===== src/rtl/clkdiv_pkg.sv =====
//------------------------------------------------------------------------------
// clkdiv_pkg : state encoding and mode constants for clock_enable_divider
// Rev 1.0
//------------------------------------------------------------------------------
`default_nettype none

package clkdiv_pkg;

   typedef enum logic [1:0] {
      IDLE = 2'd0,
      RUN  = 2'd1,
      HOLD = 2'd2
   } clkdiv_state_t;

   localparam logic MODE_FREE    = 1'b0;
   localparam logic MODE_ONESHOT = 1'b1;

endpackage

`default_nettype wire


===== src/rtl/clock_enable_divider.sv =====
//------------------------------------------------------------------------------
// clock_enable_divider : programmable tick-enable generator with one-shot mode
// Rev 1.0
//------------------------------------------------------------------------------
`default_nettype none

module clock_enable_divider
   import clkdiv_pkg::*;
#(
   parameter int          WIDTH       = 28,
   parameter int unsigned DEFAULT_DIV = 4
) (
   input  logic             clk,
   input  logic             RESET,
   input  logic             en,
   input  logic             oneshot,
   input  logic             div_ld,
   input  logic [WIDTH-1:0] div_val,
   output logic             tick,
   output logic             sq_out,
   output logic [WIDTH-1:0] cnt,
   output logic             busy
);

   localparam logic [WIDTH-1:0] c_DIV_RST =
      (DEFAULT_DIV == 0) ? WIDTH'(1) : WIDTH'(DEFAULT_DIV);

   clkdiv_state_t    r_state;
   logic [WIDTH-1:0] r_cnt;
   logic [WIDTH-1:0] r_div;
   logic [WIDTH-1:0] r_shadow;
   logic             r_pend;
   logic             r_os;
   logic             r_tick;
   logic             r_sq;

   logic [WIDTH-1:0] w_div_sane;
   logic [WIDTH-1:0] w_div_m1;
   logic             w_wrap;

   // r_div is never zero, so the subtraction below cannot underflow
   assign w_div_sane = (div_val == '0) ? WIDTH'(1) : div_val;
   assign w_div_m1   = r_div - WIDTH'(1);
   assign w_wrap     = (r_cnt == w_div_m1);

   always_ff @(posedge clk) begin
      if (RESET) begin
         r_state  <= IDLE;
         r_cnt    <= '0;
         r_div    <= c_DIV_RST;
         r_shadow <= c_DIV_RST;
         r_pend   <= 1'b0;
         r_os     <= MODE_FREE;
         r_tick   <= 1'b0;
         r_sq     <= 1'b0;
      end else begin
         r_tick <= 1'b0;
         case (r_state)
            IDLE: begin
               r_cnt <= '0;
               r_sq  <= 1'b0;
               r_os  <= oneshot;
               if (div_ld) r_div <= w_div_sane;
               if (en) r_state <= RUN;
            end
            RUN: begin
               if (!en) begin
                  r_state <= IDLE;
                  r_cnt   <= '0;
                  r_sq    <= 1'b0;
                  r_pend  <= 1'b0;
                  if (div_ld)      r_div <= w_div_sane;
                  else if (r_pend) r_div <= r_shadow;
               end else if (w_wrap) begin
                  r_cnt  <= '0;
                  r_tick <= 1'b1;
                  r_sq   <= ~r_sq;
                  r_pend <= 1'b0;
                  // a load landing on the wrap edge takes priority over the shadow
                  if (div_ld)      r_div <= w_div_sane;
                  else if (r_pend) r_div <= r_shadow;
                  if (r_os == MODE_ONESHOT) r_state <= HOLD;
               end else begin
                  r_cnt <= r_cnt + WIDTH'(1);
                  if (div_ld) begin
                     r_shadow <= w_div_sane;
                     r_pend   <= 1'b1;
                  end
               end
            end
            HOLD: begin
               r_cnt <= '0;
               if (div_ld) r_div <= w_div_sane;
               if (!en) begin
                  r_state <= IDLE;
                  r_sq    <= 1'b0;
               end
            end
            default: begin
               r_state <= IDLE;
               r_cnt   <= '0;
            end
         endcase
      end
   end

   assign tick   = r_tick;
   assign sq_out = r_sq;
   assign cnt    = r_cnt;
   assign busy   = (r_state == RUN);

endmodule

`default_nettype wire


===== config.mk =====
export PLATFORM = asap7
export DESIGN_NAME = clock_enable_divider
export DESIGN_NICKNAME = d
export VERILOG_FILES = /design/src/rtl/clkdiv_pkg.sv /design/src/rtl/clock_enable_divider.sv
export SDC_FILE = /design/constraint.sdc
export NUM_CORES = 1
export LEC_CHECK = 0
export BUFFER_PORTS_ARGS = -buffer_cell BUFx3_ASAP7_75t_R
export CORE_MARGIN = 1
export CORE_UTILIZATION = 43
export CORNER = WC
export CTS_BUF_LIST = BUFx4_ASAP7_75t_R
export DETAILED_ROUTE_END_ITERATION = 8
export PLACE_DENSITY = 0.66
export SYNTH_ARGS = -nofsm -noshare
export SYNTH_HDL_FRONTEND = slang
export SYNTH_SLANG_ARGS = --single-unit

===== constraint.sdc =====
# times in ps, capacitances in fF
create_clock -name clk -period 1025 [get_ports clk]
set_input_delay 51.25 -clock clk [delete_from_list [all_inputs] [get_ports clk]]
set_output_delay 51.25 -clock clk [all_outputs]
set_load 10 [all_outputs]

==> flow_metrics.env, run 1 <==
export IMPL_synthAdderAreaFrac_pct=0
export IMPL_async_flop_share_pct=0
export IMPL_pwr_density_cell_nw_per_um2=2030
export IMPL_p_clk_share_pct=24.0
export IMPL_synth_ff_type="DFFHQNx1"
export IMPL_synth_cell_type_count=32
export IMPL_cts_hold_buf=27
export IMPL_peakVddDrop_uv=638
export IMPL_synth_seq_area_share_pct=30.9
export IMPL_cts_resized=0
export IMPL_switching_share_pct=30.0
export IMPL_h_tree_depth=3
export IMPL_dieArea_um2=258
export IMPL_clk_pin_slew_worst_paths_ps=43
export IMPL_cp_start_kind="flip-flop"
export IMPL_vias=5949
export IMPL_grt_max_degree=62
export IMPL_io_pins=64
export IMPL_cellLeakagePower_nw=1210
export IMPL_timing_rr_start="r_div[1]"
export IMPL_cp_required_ps=1106
export IMPL_gp_congestion=0.552
export IMPL_combinationalPowerShare_pct=26.0
export IMPL_maxCapViolCount=0
export IMPL_portBuffers=63
export IMPL_post_synth_and_or_nand_nor_area_fraction_pct=25.5
export IMPL_grt_pass1_wl_um=2600
export IMPL_clk_path_buf_depth=2
export IMPL_grt_ovfl_total=0
export IMPL_fmax_ghz=1.19
export IMPL_route_detailed_drc=0
export IMPL_crit_path_end_kind="flip-flop"
export IMPL_fp_dieW_um=16.1
export IMPL_grtUsageTotal_pct=7.57
export IMPL_core_um2=193
export IMPL_critPathMaxFanout=33
export IMPL_finalHoldViolations=0
export IMPL_antenna_cells=0
export IMPL_slew_headroom_pct=13.6
export IMPL_synth_nets=727
export IMPL_drt_antenna_violating_nets=0
export IMPL_synthCells=694
export IMPL_root_buffer="BUFx4"
export IMPL_place_ws_ps=192
export IMPL_finalCritPeriodShare_pct=82.0
export IMPL_worstMarginPinSlew_ps=277
export IMPL_netlist_area_um2=85.0
export IMPL_ys_seq_elements=90
export IMPL_setup_ws_ps=185
export IMPL_rsz0062_at_grt="false"
export IMPL_grt_pass1_vias=5385
export IMPL_insertion_delay_ps=98
export IMPL_hold_path_startpoint="en"
export IMPL_multi_input_area_um2=49.3
export IMPL_yosys_warnings=1
export IMPL_first_iter_violations=138
export IMPL_synth_comb_area_leader="simple AND/OR/NAND/NOR gates"
export IMPL_fillCellCount=1028
export IMPL_synth_xor_area_share_pct=11.0
export IMPL_syn_area_per_cell_um2=0.122
export IMPL_area_growth_pct=7.57
export IMPL_firstDrtPassIters=4
export IMPL_cts_tree="done"
export IMPL_regArea_um2=26.2
export IMPL_internal_power_uw=129
export IMPL_clock_skew_ps=8.44
export IMPL_setup_viol=0
export IMPL_drt_total_wl_um=1620
export IMPL_dp_hpwl_um=1170
export IMPL_cts_buffers=9
export IMPL_status="finished clean"
export IMPL_via_per_inst=7.11
export IMPL_drive_gt1_share_pct=41.4
export IMPL_postCtsSetupRepairBufs=0
export IMPL_initial_core_util_pct=44.1
export IMPL_wl_per_cell_um=1.93
export IMPL_cts_sinks=90
export IMPL_cp_data_arrival_time_ps=921
export IMPL_row_count=51
export IMPL_hp_class="input pin to flip-flop"
export IMPL_switchingPower_uw=55.5
export IMPL_crit_type="flip-flop to flip-flop"
export IMPL_chipHeight_um=16.1
export IMPL_drv_slew=0
export IMPL_synth_compound_area_share_pct=21.5
export IMPL_p_seq_share_pct=50.0
export IMPL_critPathLaunch="r_div[1]"
export IMPL_setup_tns_final_ps=0
export IMPL_nets=763
export IMPL_finalCriticalPeriod_ps=840
final timing paths:
check                              endpoint  cells past startpoint  slack [ps]
worst max-delay path             r_state[1]                      9         185
worst min-delay path             r_state[0]                      2           8
worst max register to register   r_state[1]                      9         185
worst min register to register  r_shadow[0]                      1          87
cell usage in the layout, fill, tap and decap left out, drive strengths merged:
| cell | synthesis | routed |
|---|---|---|
| BUF | 72 | 106 |
| DFFHQN | 90 | 90 |
| INV | 70 | 76 |
| AO21 | 60 | 60 |
| OA211 | 57 | 57 |
| NAND2 | 50 | 50 |
| NOR2 | 39 | 39 |
| XNOR2 | 38 | 38 |
| AND3 | 37 | 37 |
| OA21 | 35 | 35 |
| AND2 | 28 | 28 |
| XOR2 | 20 | 20 |
| AND4 | 20 | 20 |
| OAI21 | 13 | 13 |
| OR3 | 12 | 12 |
| OR4 | 12 | 12 |
| OR2 | 10 | 10 |
| OR5 | 9 | 9 |
| AND5 | 8 | 8 |
| AOI21 | 4 | 4 |
| NOR3 | 3 | 3 |
| NAND3 | 2 | 2 |
| AOI211 | 2 | 2 |
| AO211 | 1 | 1 |
| AO32 | 1 | 1 |
| AO221 | 1 | 1 |
| CKINVDC | 0 | 1 |
cell families (layout without fill, tap and decap cells):
logic type      count (synthesis)  count (layout)
simple gates                  230             230
xor+xnor                       58              58
buf+inv                       142             183
flops                          90              90
compound gates                174             174
synth_stat cells (all sizes together), types with 13 or more instances:
master	n	area, µm²
OA211	57	6.65
XOR2	20	3.21
INV	70	3.06
OAI21	13	1.52
NOR2	39	3.41
AO21	60	5.25
NAND2	50	4.43
AND3	37	3.24
BUF	72	6.39
AND4	20	2.04
DFFHQN	90	26.2
OA21	35	3.57
XNOR2	38	6.11
AND2	28	2.45
per-stage QoR:
step | hold slack (ps) | area, µm² | util [%] | instances | power [mW]
2_1_floorplan | 80.2 | 85.0 | - | 694 | 0.138
3_3_place_gp | 85.4 | 87.5 | 45.4 | 792 | 0.142
3_5_place_dp | 85.6 | 87.5 | 45.4 | 792 | 0.142
4_1_cts | 3.93 | 91.1 | 47.3 | 835 | 0.185
5_1_grt | 1.46 | 91.4 | 47.5 | 837 | 0.191
6_report | 8.33 | 91.4 | 47.5 | 837 | 0.185
final cells by class:
class / count / area share, %
Sequential cell: 90 / 28.7
Multi-Input combinational cell: 462 / 53.9
Clock buffer: 9 / 1.00
Inverter: 70 / 3.37
Timing Repair Buffer: 97 / 8.92
Tap cell: 102 / 3.25
Clock inverter: 7 / 0.829
state kept, by name, summed over array words and instances, names as in the netlist:
| register | flops |
|---|---|
| cnt | 28 |
| r_div | 28 |
| r_os | 1 |
| r_pend | 1 |
| r_shadow | 28 |
| r_state | 2 |
| sq_out | 1 |
| tick | 1 |
power by group through the flow:
stage | Sequential (mW) | Combinational [mW] | Clock, mW
2_1_floorplan | 0.0947 | 0.0432 | 0
3_3_place_gp | 0.0960 | 0.0456 | 0
3_5_place_dp | 0.0961 | 0.0460 | 0
4_1_cts | 0.0925 | 0.0476 | 0.0451
5_1_grt | 0.0929 | 0.0503 | 0.0475
6_report | 0.0926 | 0.0481 | 0.0445
metal layers:
metal  routed length [µm]  track usage, %
M2                    737            19.3
M5                     37            2.08
M6                      0               0
M3                    724            13.7
M7                      0               0
M4                    120            1.87
worst max-delay path, stage by stage, from the launching register on:
cell	delay, ps
DFFHQNx1	120
AND5x2	89
AND4x1	110
AND5x1	87
XNOR2x2	60
OR5x1	74
OR4x1	79
BUFx2	95
NAND2x1	52
AND4x1	51
(Power assumes the default switching activity.)
==> inputs of run 2 (changes only) <==
- ABC_AREA: not set -> 1
- PLACE_DENSITY: 0.66 -> 0.68
- clock period: 1025 -> 766 ps (I/O delays scaled with it)
==> run 2 against run 1 <==
- clock skew decreased by 1.8 ps
- combinational power up 58%
- die area up 7.1%
- global-route usage is essentially flat
- synthesized cell count rose by 11%
- highest routed layer unchanged
==> flow_metrics.env, run 2 <==
export IMPL_nets=908
export IMPL_synthCells=772
export IMPL_clk_pin_slew_worst_paths_ps=39
export IMPL_layout_common_cells="NAND2x1 (102), INVx1 (99), DFFHQNx1 (90), AOI21x1 (77), AO21x1 (68)"
export IMPL_clock_skew_ps=6.67
export IMPL_postCtsSetupRepairBufs=0
export IMPL_drt_antenna_violating_nets=0
export IMPL_timing_rr_start="r_div[0]"
export IMPL_row_count=53
export IMPL_hold_path_end="r_os"
export IMPL_cellLeakagePower_nw=1240
export IMPL_critPathMaxFanout=53
export IMPL_yosys_top_cells_count="NAND2x1 (102), INVx1 (100), DFFHQNx1 (90)"
export IMPL_fillCellCount=1145
export IMPL_grtUsageTotal_pct=7.55
export IMPL_via_per_inst=6.47
export IMPL_drt_total_wl_um=1640
export IMPL_maxCapViolCount=0
export IMPL_finalCriticalPeriod_ps=708
export IMPL_peakVddDrop_uv=943
export IMPL_cts_buffers=9
export IMPL_initial_core_util_pct=44.0
export IMPL_gp_congestion=0.533
export IMPL_async_flop_share_pct=0
export IMPL_antenna_cells=0
export IMPL_cts_sinks=90
export IMPL_fp_dieW_um=16.6
export IMPL_yosys_area_top_type="DFFHQNx1"
export IMPL_clk_path_buf_depth=2
export IMPL_syn_area_per_cell_um2=0.119
export IMPL_setup_tns_final_ps=0
export IMPL_grt_pass1_vias=6037
export IMPL_io_pins=64
export IMPL_dieArea_um2=276
export IMPL_grt_ovfl_total=0
export IMPL_core_um2=209
export IMPL_dp_cells=914
export IMPL_cp_data_arrival_time_ps=778
export IMPL_pwr_density_cell_nw_per_um2=2410
export IMPL_final_cell_area_um2=104
export IMPL_portBuffers=63
export IMPL_hold_depth=3
export IMPL_cp_required_ps=836
export IMPL_fin_hold_ws_ps=12.1
export IMPL_setup_viol=0
export IMPL_grt_pass1_wl_um=2800
export IMPL_route_detailed_drc=0
export IMPL_rr_endpoint="r_div[25]"
export IMPL_crit_path_end_kind="flip-flop"
export IMPL_final_util_pct=49.9
export IMPL_grt_max_degree=54
export IMPL_ys_seq_elements=90
export IMPL_place_ws_ps=69.0
export IMPL_finalHoldViolations=0
export IMPL_first_iter_violations=69
export IMPL_vias=6376
export IMPL_slew_headroom_pct=23.6
export IMPL_rsz0062_at_grt="false"
export IMPL_reg2reg_depth=13
export IMPL_fmax_ghz=1.41
export IMPL_synth_most_common_cell="NAND2x1"
export IMPL_yosys_warnings=1
export IMPL_drv_slew=0
export IMPL_wl_per_cell_um=1.67
export IMPL_hp_class="input pin to flip-flop"
export IMPL_root_buffer="BUFx4"
export IMPL_synth_cell_type_count=30
export IMPL_status="finished clean"
export IMPL_synth_nets=805
export IMPL_crit_type="flip-flop to flip-flop"
export IMPL_synth_top_area_share_pct=28.6
export IMPL_setup_ws_ps=57.9
export IMPL_dp_hpwl_um=1230
export IMPL_insertion_delay_ps=96
export IMPL_instances_no_fill=985
export IMPL_final_common_cell="NAND2x1"
export IMPL_area_growth_pct=13.2
export IMPL_placed_area_um2=98.6
export IMPL_power_total_uw=251
export IMPL_firstDrtPassIters=3
export IMPL_netlist_area_um2=91.9
export IMPL_worstMarginPinSlew_ps=245
export IMPL_cp_start_kind="flip-flop"
export IMPL_synth_area_top_cells="DFFHQNx1 (29%), AOI21x1 (9.8%), NAND2x1 (9.7%), NAND3x1 (6.8%), AO21x1 (6.5%)"
export IMPL_rrSetupSlack_ps=58
export IMPL_chipHeight_um=16.6
export IMPL_cts_tree="done"
export IMPL_h_tree_depth=3
export IMPL_drive_gt1_share_pct=24.7
export IMPL_synth_seq_area_share_pct=28.6
export IMPL_synth_ff_type="DFFHQNx1"
export IMPL_hold_path_startpoint="oneshot"
export IMPL_finalCritPeriodShare_pct=92.4
-- run 2: cell count changes after synthesis, moves of 15 or more --
| cell | change |
|---|---|
| AOI21x1 | +73 |
| OA211x2 | -56 |
| NAND2x1 | +53 |
| NAND3x1 | +37 |
| OAI21x1 | +33 |
| XNOR2x2 | -32 |
| INVx1 | +30 |
| OA21x2 | -30 |
| BUFx3 | -25 |
| AND3x1 | +21 |
| AND4x1 | -17 |
| NOR2x1 | +15 |
-- run 2: per-layer routing --
metal	wire length [µm]	global-route usage, %	vias to the layer above
M4	107	2.03	36
M1	-	-	2717
M2	731	19.1	3384
M5	36	1.82	0
M7	0	0	-
M6	0	0	0
M3	766	14.0	239
-- run 2: final cells by class --
cell class	instances	area, µm²	area share [%]
clock buffers	9	0.919	0.883
clock inverters	6	0.452	0.434
inverters	102	4.52	4.34
multi-input cells	537	57.8	55.5
flip-flops and latches	90	26.2	25.2
well taps	106	3.09	2.97
repair buffers	135	11.1	10.6
-- run 2: power by group --
| group | switching (mW) | leakage (nW) | internal (mW) |
|---|---|---|---|
| Combinational | 0.0440 | 983 | 0.0309 |
| Sequential | 0.00403 | 235 | 0.114 |
| Clock | 0.0374 | 21.6 | 0.0192 |
-- run 2: critical path: stages, from the launching register on --
cell      delay, ps
DFFHQNx1        116
NAND2x2          48
NOR2x2           45
NAND2x2          52
NOR2x2           51
NAND3x1          39
XOR2x2           50
NAND2x1          23
NOR2x1           26
NAND2x1          32
OAI21x1          30
BUFx6f           71
AO21x1           57
AOI21x1          18
-- run 2: what timing repair did --
item | CTS | global route
hold buffers | 56 | 0
gates resized for setup | 0 | 0
hold endpoints to repair | 29 | 0
-- run 2: how the worst max path moves through the flow --
stage | from | end | slack [ps] | cells past startpoint
6_report | r_div[0] | r_div[25] | 58 | 13
4_1_cts | r_div[0] | r_div[25] | 65 | 13
5_1_grt | r_div[0] | r_div[24] | 27 | 13
3_3_place_gp | r_div[0] | r_state[0] | 76 | 13
3_5_place_dp | r_div[0] | r_state[0] | 69 | 13
2_1_floorplan | r_div[2] | r_shadow[17] | 106 | 15
-- run 2: cells by family after synthesis --
group	Yosys count	synth area share [%]
compound gates	200	23.3
xor+xnor	38	6.65
flops	90	28.6
simple gates	299	33.0
buf+inv	145	8.58
==> inputs of run 3 (changes only) <==
- PLACE_DENSITY: 0.68 -> 0.66
- clock period: 766 -> 840 ps (I/O delays scaled with it)
==> run 3 against run 2 <==
- register-to-register slack gained 11 ps
- fmax down 8.1%
- worst hold slack lost 0.96 ps
- clock skew increased by 0.69 ps
- combinational power down 10%
- sequential power down 8%
- sequential share of layout area rose by 0.11 points
- total power decreased by 7.6%
- die area unchanged
- core utilization shrank 0.22 points
- via count down 0.31%
- critical path type unchanged
- critical endpoint unchanged
==> flow_metrics.env, run 3 (synthesis gave the netlist of run 2 again) <==
export IMPL_fmax_ghz=1.30
export IMPL_dp_cells=907
export IMPL_critPathMaxFanout=86
export IMPL_via_per_inst=6.49
export IMPL_cp_required_ps=912
export IMPL_maxCapViolCount=0
export IMPL_insertion_delay_ps=97
export IMPL_cts_tree="done"
export IMPL_dieArea_um2=276
export IMPL_multi_input_area_um2=57.8
export IMPL_gr_usage_m4_pct=2.18
export IMPL_crit_type="flip-flop to flip-flop"
export IMPL_drv_slew=0
export IMPL_slowest_stage="DFFHQNx1"
export IMPL_setup_viol=0
export IMPL_use_m2_pct=18.9
export IMPL_cpMostUsedCell="NAND2x1"
export IMPL_worstMarginPinSlew_ps=292
export IMPL_row_count=53
export IMPL_regArea_um2=26.2
export IMPL_antenna_cells=0
export IMPL_wl_m4_um=96
export IMPL_fp_dieW_um=16.6
export IMPL_cts_buffers=9
export IMPL_nets=901
export IMPL_postCtsSetupRepairBufs=0
export IMPL_dp_hpwl_um=1220
export IMPL_area_growth_pct=12.7
export IMPL_h_tree_depth=3
export IMPL_critPathTopFamily="simple AND/OR/NAND/NOR gates"
export IMPL_peakVddDrop_uv=681
export IMPL_route_detailed_drc=0
export IMPL_pwr_density_cell_nw_per_um2=2240
export IMPL_gp_congestion=0.537
export IMPL_finalCriticalPeriod_ps=771
export IMPL_io_pins=64
export IMPL_status="finished clean"
export IMPL_grt_pass1_wl_um=2800
export IMPL_setup_tns_final_ps=0
export IMPL_core_um2=209
export IMPL_place_ws_ps=95.0
export IMPL_firstDrtPassIters=3
export IMPL_cellLeakagePower_nw=1230
export IMPL_cts_resized=0
export IMPL_layout_common_cells="NAND2x1 (102), INVx1 (99), DFFHQNx1 (90), AOI21x1 (77), AO21x1 (68)"
export IMPL_final_common_cell="NAND2x1"
export IMPL_busiest_layer="M2"
export IMPL_finalCritPeriodShare_pct=91.8
export IMPL_initial_core_util_pct=44.0
export IMPL_cp_data_arrival_time_ps=843
export IMPL_path_buf_inv=1
export IMPL_path_cells="NAND2x1 -> NOR2x2 -> NAND2x2 -> NOR2x2 -> NAND3x1 -> XOR2x2 -> NAND2x1 -> NOR2x1 -> NAND2x1 -> OAI21x1 -> BUFx6f -> AO21x1 -> AOI21x1"
export IMPL_grt_max_degree=87
export IMPL_power_total_uw=232
export IMPL_rrSetupSlack_ps=69
export IMPL_wl_m3_um=778
export IMPL_drt_total_wl_um=1680
export IMPL_setup_ws_ps=69.2
export IMPL_finalHoldViolations=0
export IMPL_portBuffers=63
export IMPL_vias=6356
export IMPL_hp_class="input pin to flip-flop"
export IMPL_grt_m3_usage_pct=14.1
export IMPL_instances_no_fill=979
export IMPL_clk_pin_slew_worst_paths_ps=42
export IMPL_clk_path_buf_depth=2
export IMPL_clock_skew_ps=7.35
export IMPL_cts_sinks=90
export IMPL_wl_per_cell_um=1.71
export IMPL_drive_gt1_share_pct=24.2
export IMPL_chipHeight_um=16.6
export IMPL_grt_ovfl_total=0
export IMPL_drt_antenna_violating_nets=0
export IMPL_grtUsageTotal_pct=7.60
export IMPL_slew_headroom_pct=8.72
export IMPL_root_buffer="BUFx4"
export IMPL_crit_path_end_kind="flip-flop"
export IMPL_wl_m2_um=759
export IMPL_critPathMaxStageDelay_ps=117
export IMPL_cp_start_kind="flip-flop"
export IMPL_fillCellCount=1147
export IMPL_rsz0062_at_grt="false"
export IMPL_first_iter_violations=129
export IMPL_grt_pass1_vias=5931
run 3: report_power, final:
group	total (mW)	internal [mW]	switching, mW
clock	0.0553	0.0196	0.0357
combinational	0.0680	0.0277	0.0393
sequential	0.109	0.104	0.00436
total	0.232	0.152	0.0793
run 3: final cells by class:
| class | instances | share of cell area, % |
|---|---|---|
| inverters | 102 | 4.36 |
| flip-flops and latches | 90 | 25.3 |
| multi-input cells | 537 | 55.8 |
| clock buffers | 10 | 0.985 |
| well taps | 106 | 2.98 |
| repair buffers | 128 | 10.1 |
| clock inverters | 6 | 0.493 |
run 3: per-stage QoR:
step / instance area [µm²] / utilization (%) / hold slack [ps]
global placement: 98.0 / 47.0 / 81.3
finish: 104 / 49.7 / 11.1
global route: 104 / 49.7 / 6.37
detailed placement: 98.0 / 47.0 / 81.6
CTS: 104 / 49.6 / 0.228
floorplan: 91.9 / - / 51.1
run 3: per-layer routing:
metal | vias up | share of wire (%)
M3 | 216 | 46
M7 | - | 0
M1 | 2705 | -
M6 | 0 | 0
M2 | 3396 | 45
M4 | 39 | 5.7
M5 | 0 | 2.4
run 3: what timing repair did:
item                                   CTS  global route
setup endpoints to repair                0             0
endpoints found under the hold margin   29             1
hold buffers                            55             1
run 3: worst register-to-register path: cells and delay by family, from the launching register on:
family                 cells  stage delay, ps
AND/OR/NAND/NOR            8             329
buffers and inverters      1              76
AO/OA/AOI/OAI              3             175
flip-flops                 1             117
XOR/XNOR                   1              50
run 3: path summary, 6_finish.rpt:
check                from      endpoint  cells past startpoint
min reg2reg  r_shadow[16]  r_shadow[16]                      3
max reg2reg      r_div[2]     r_div[25]                     13
min                 RESET  r_shadow[11]                      2
max              r_div[2]     r_div[25]                     13
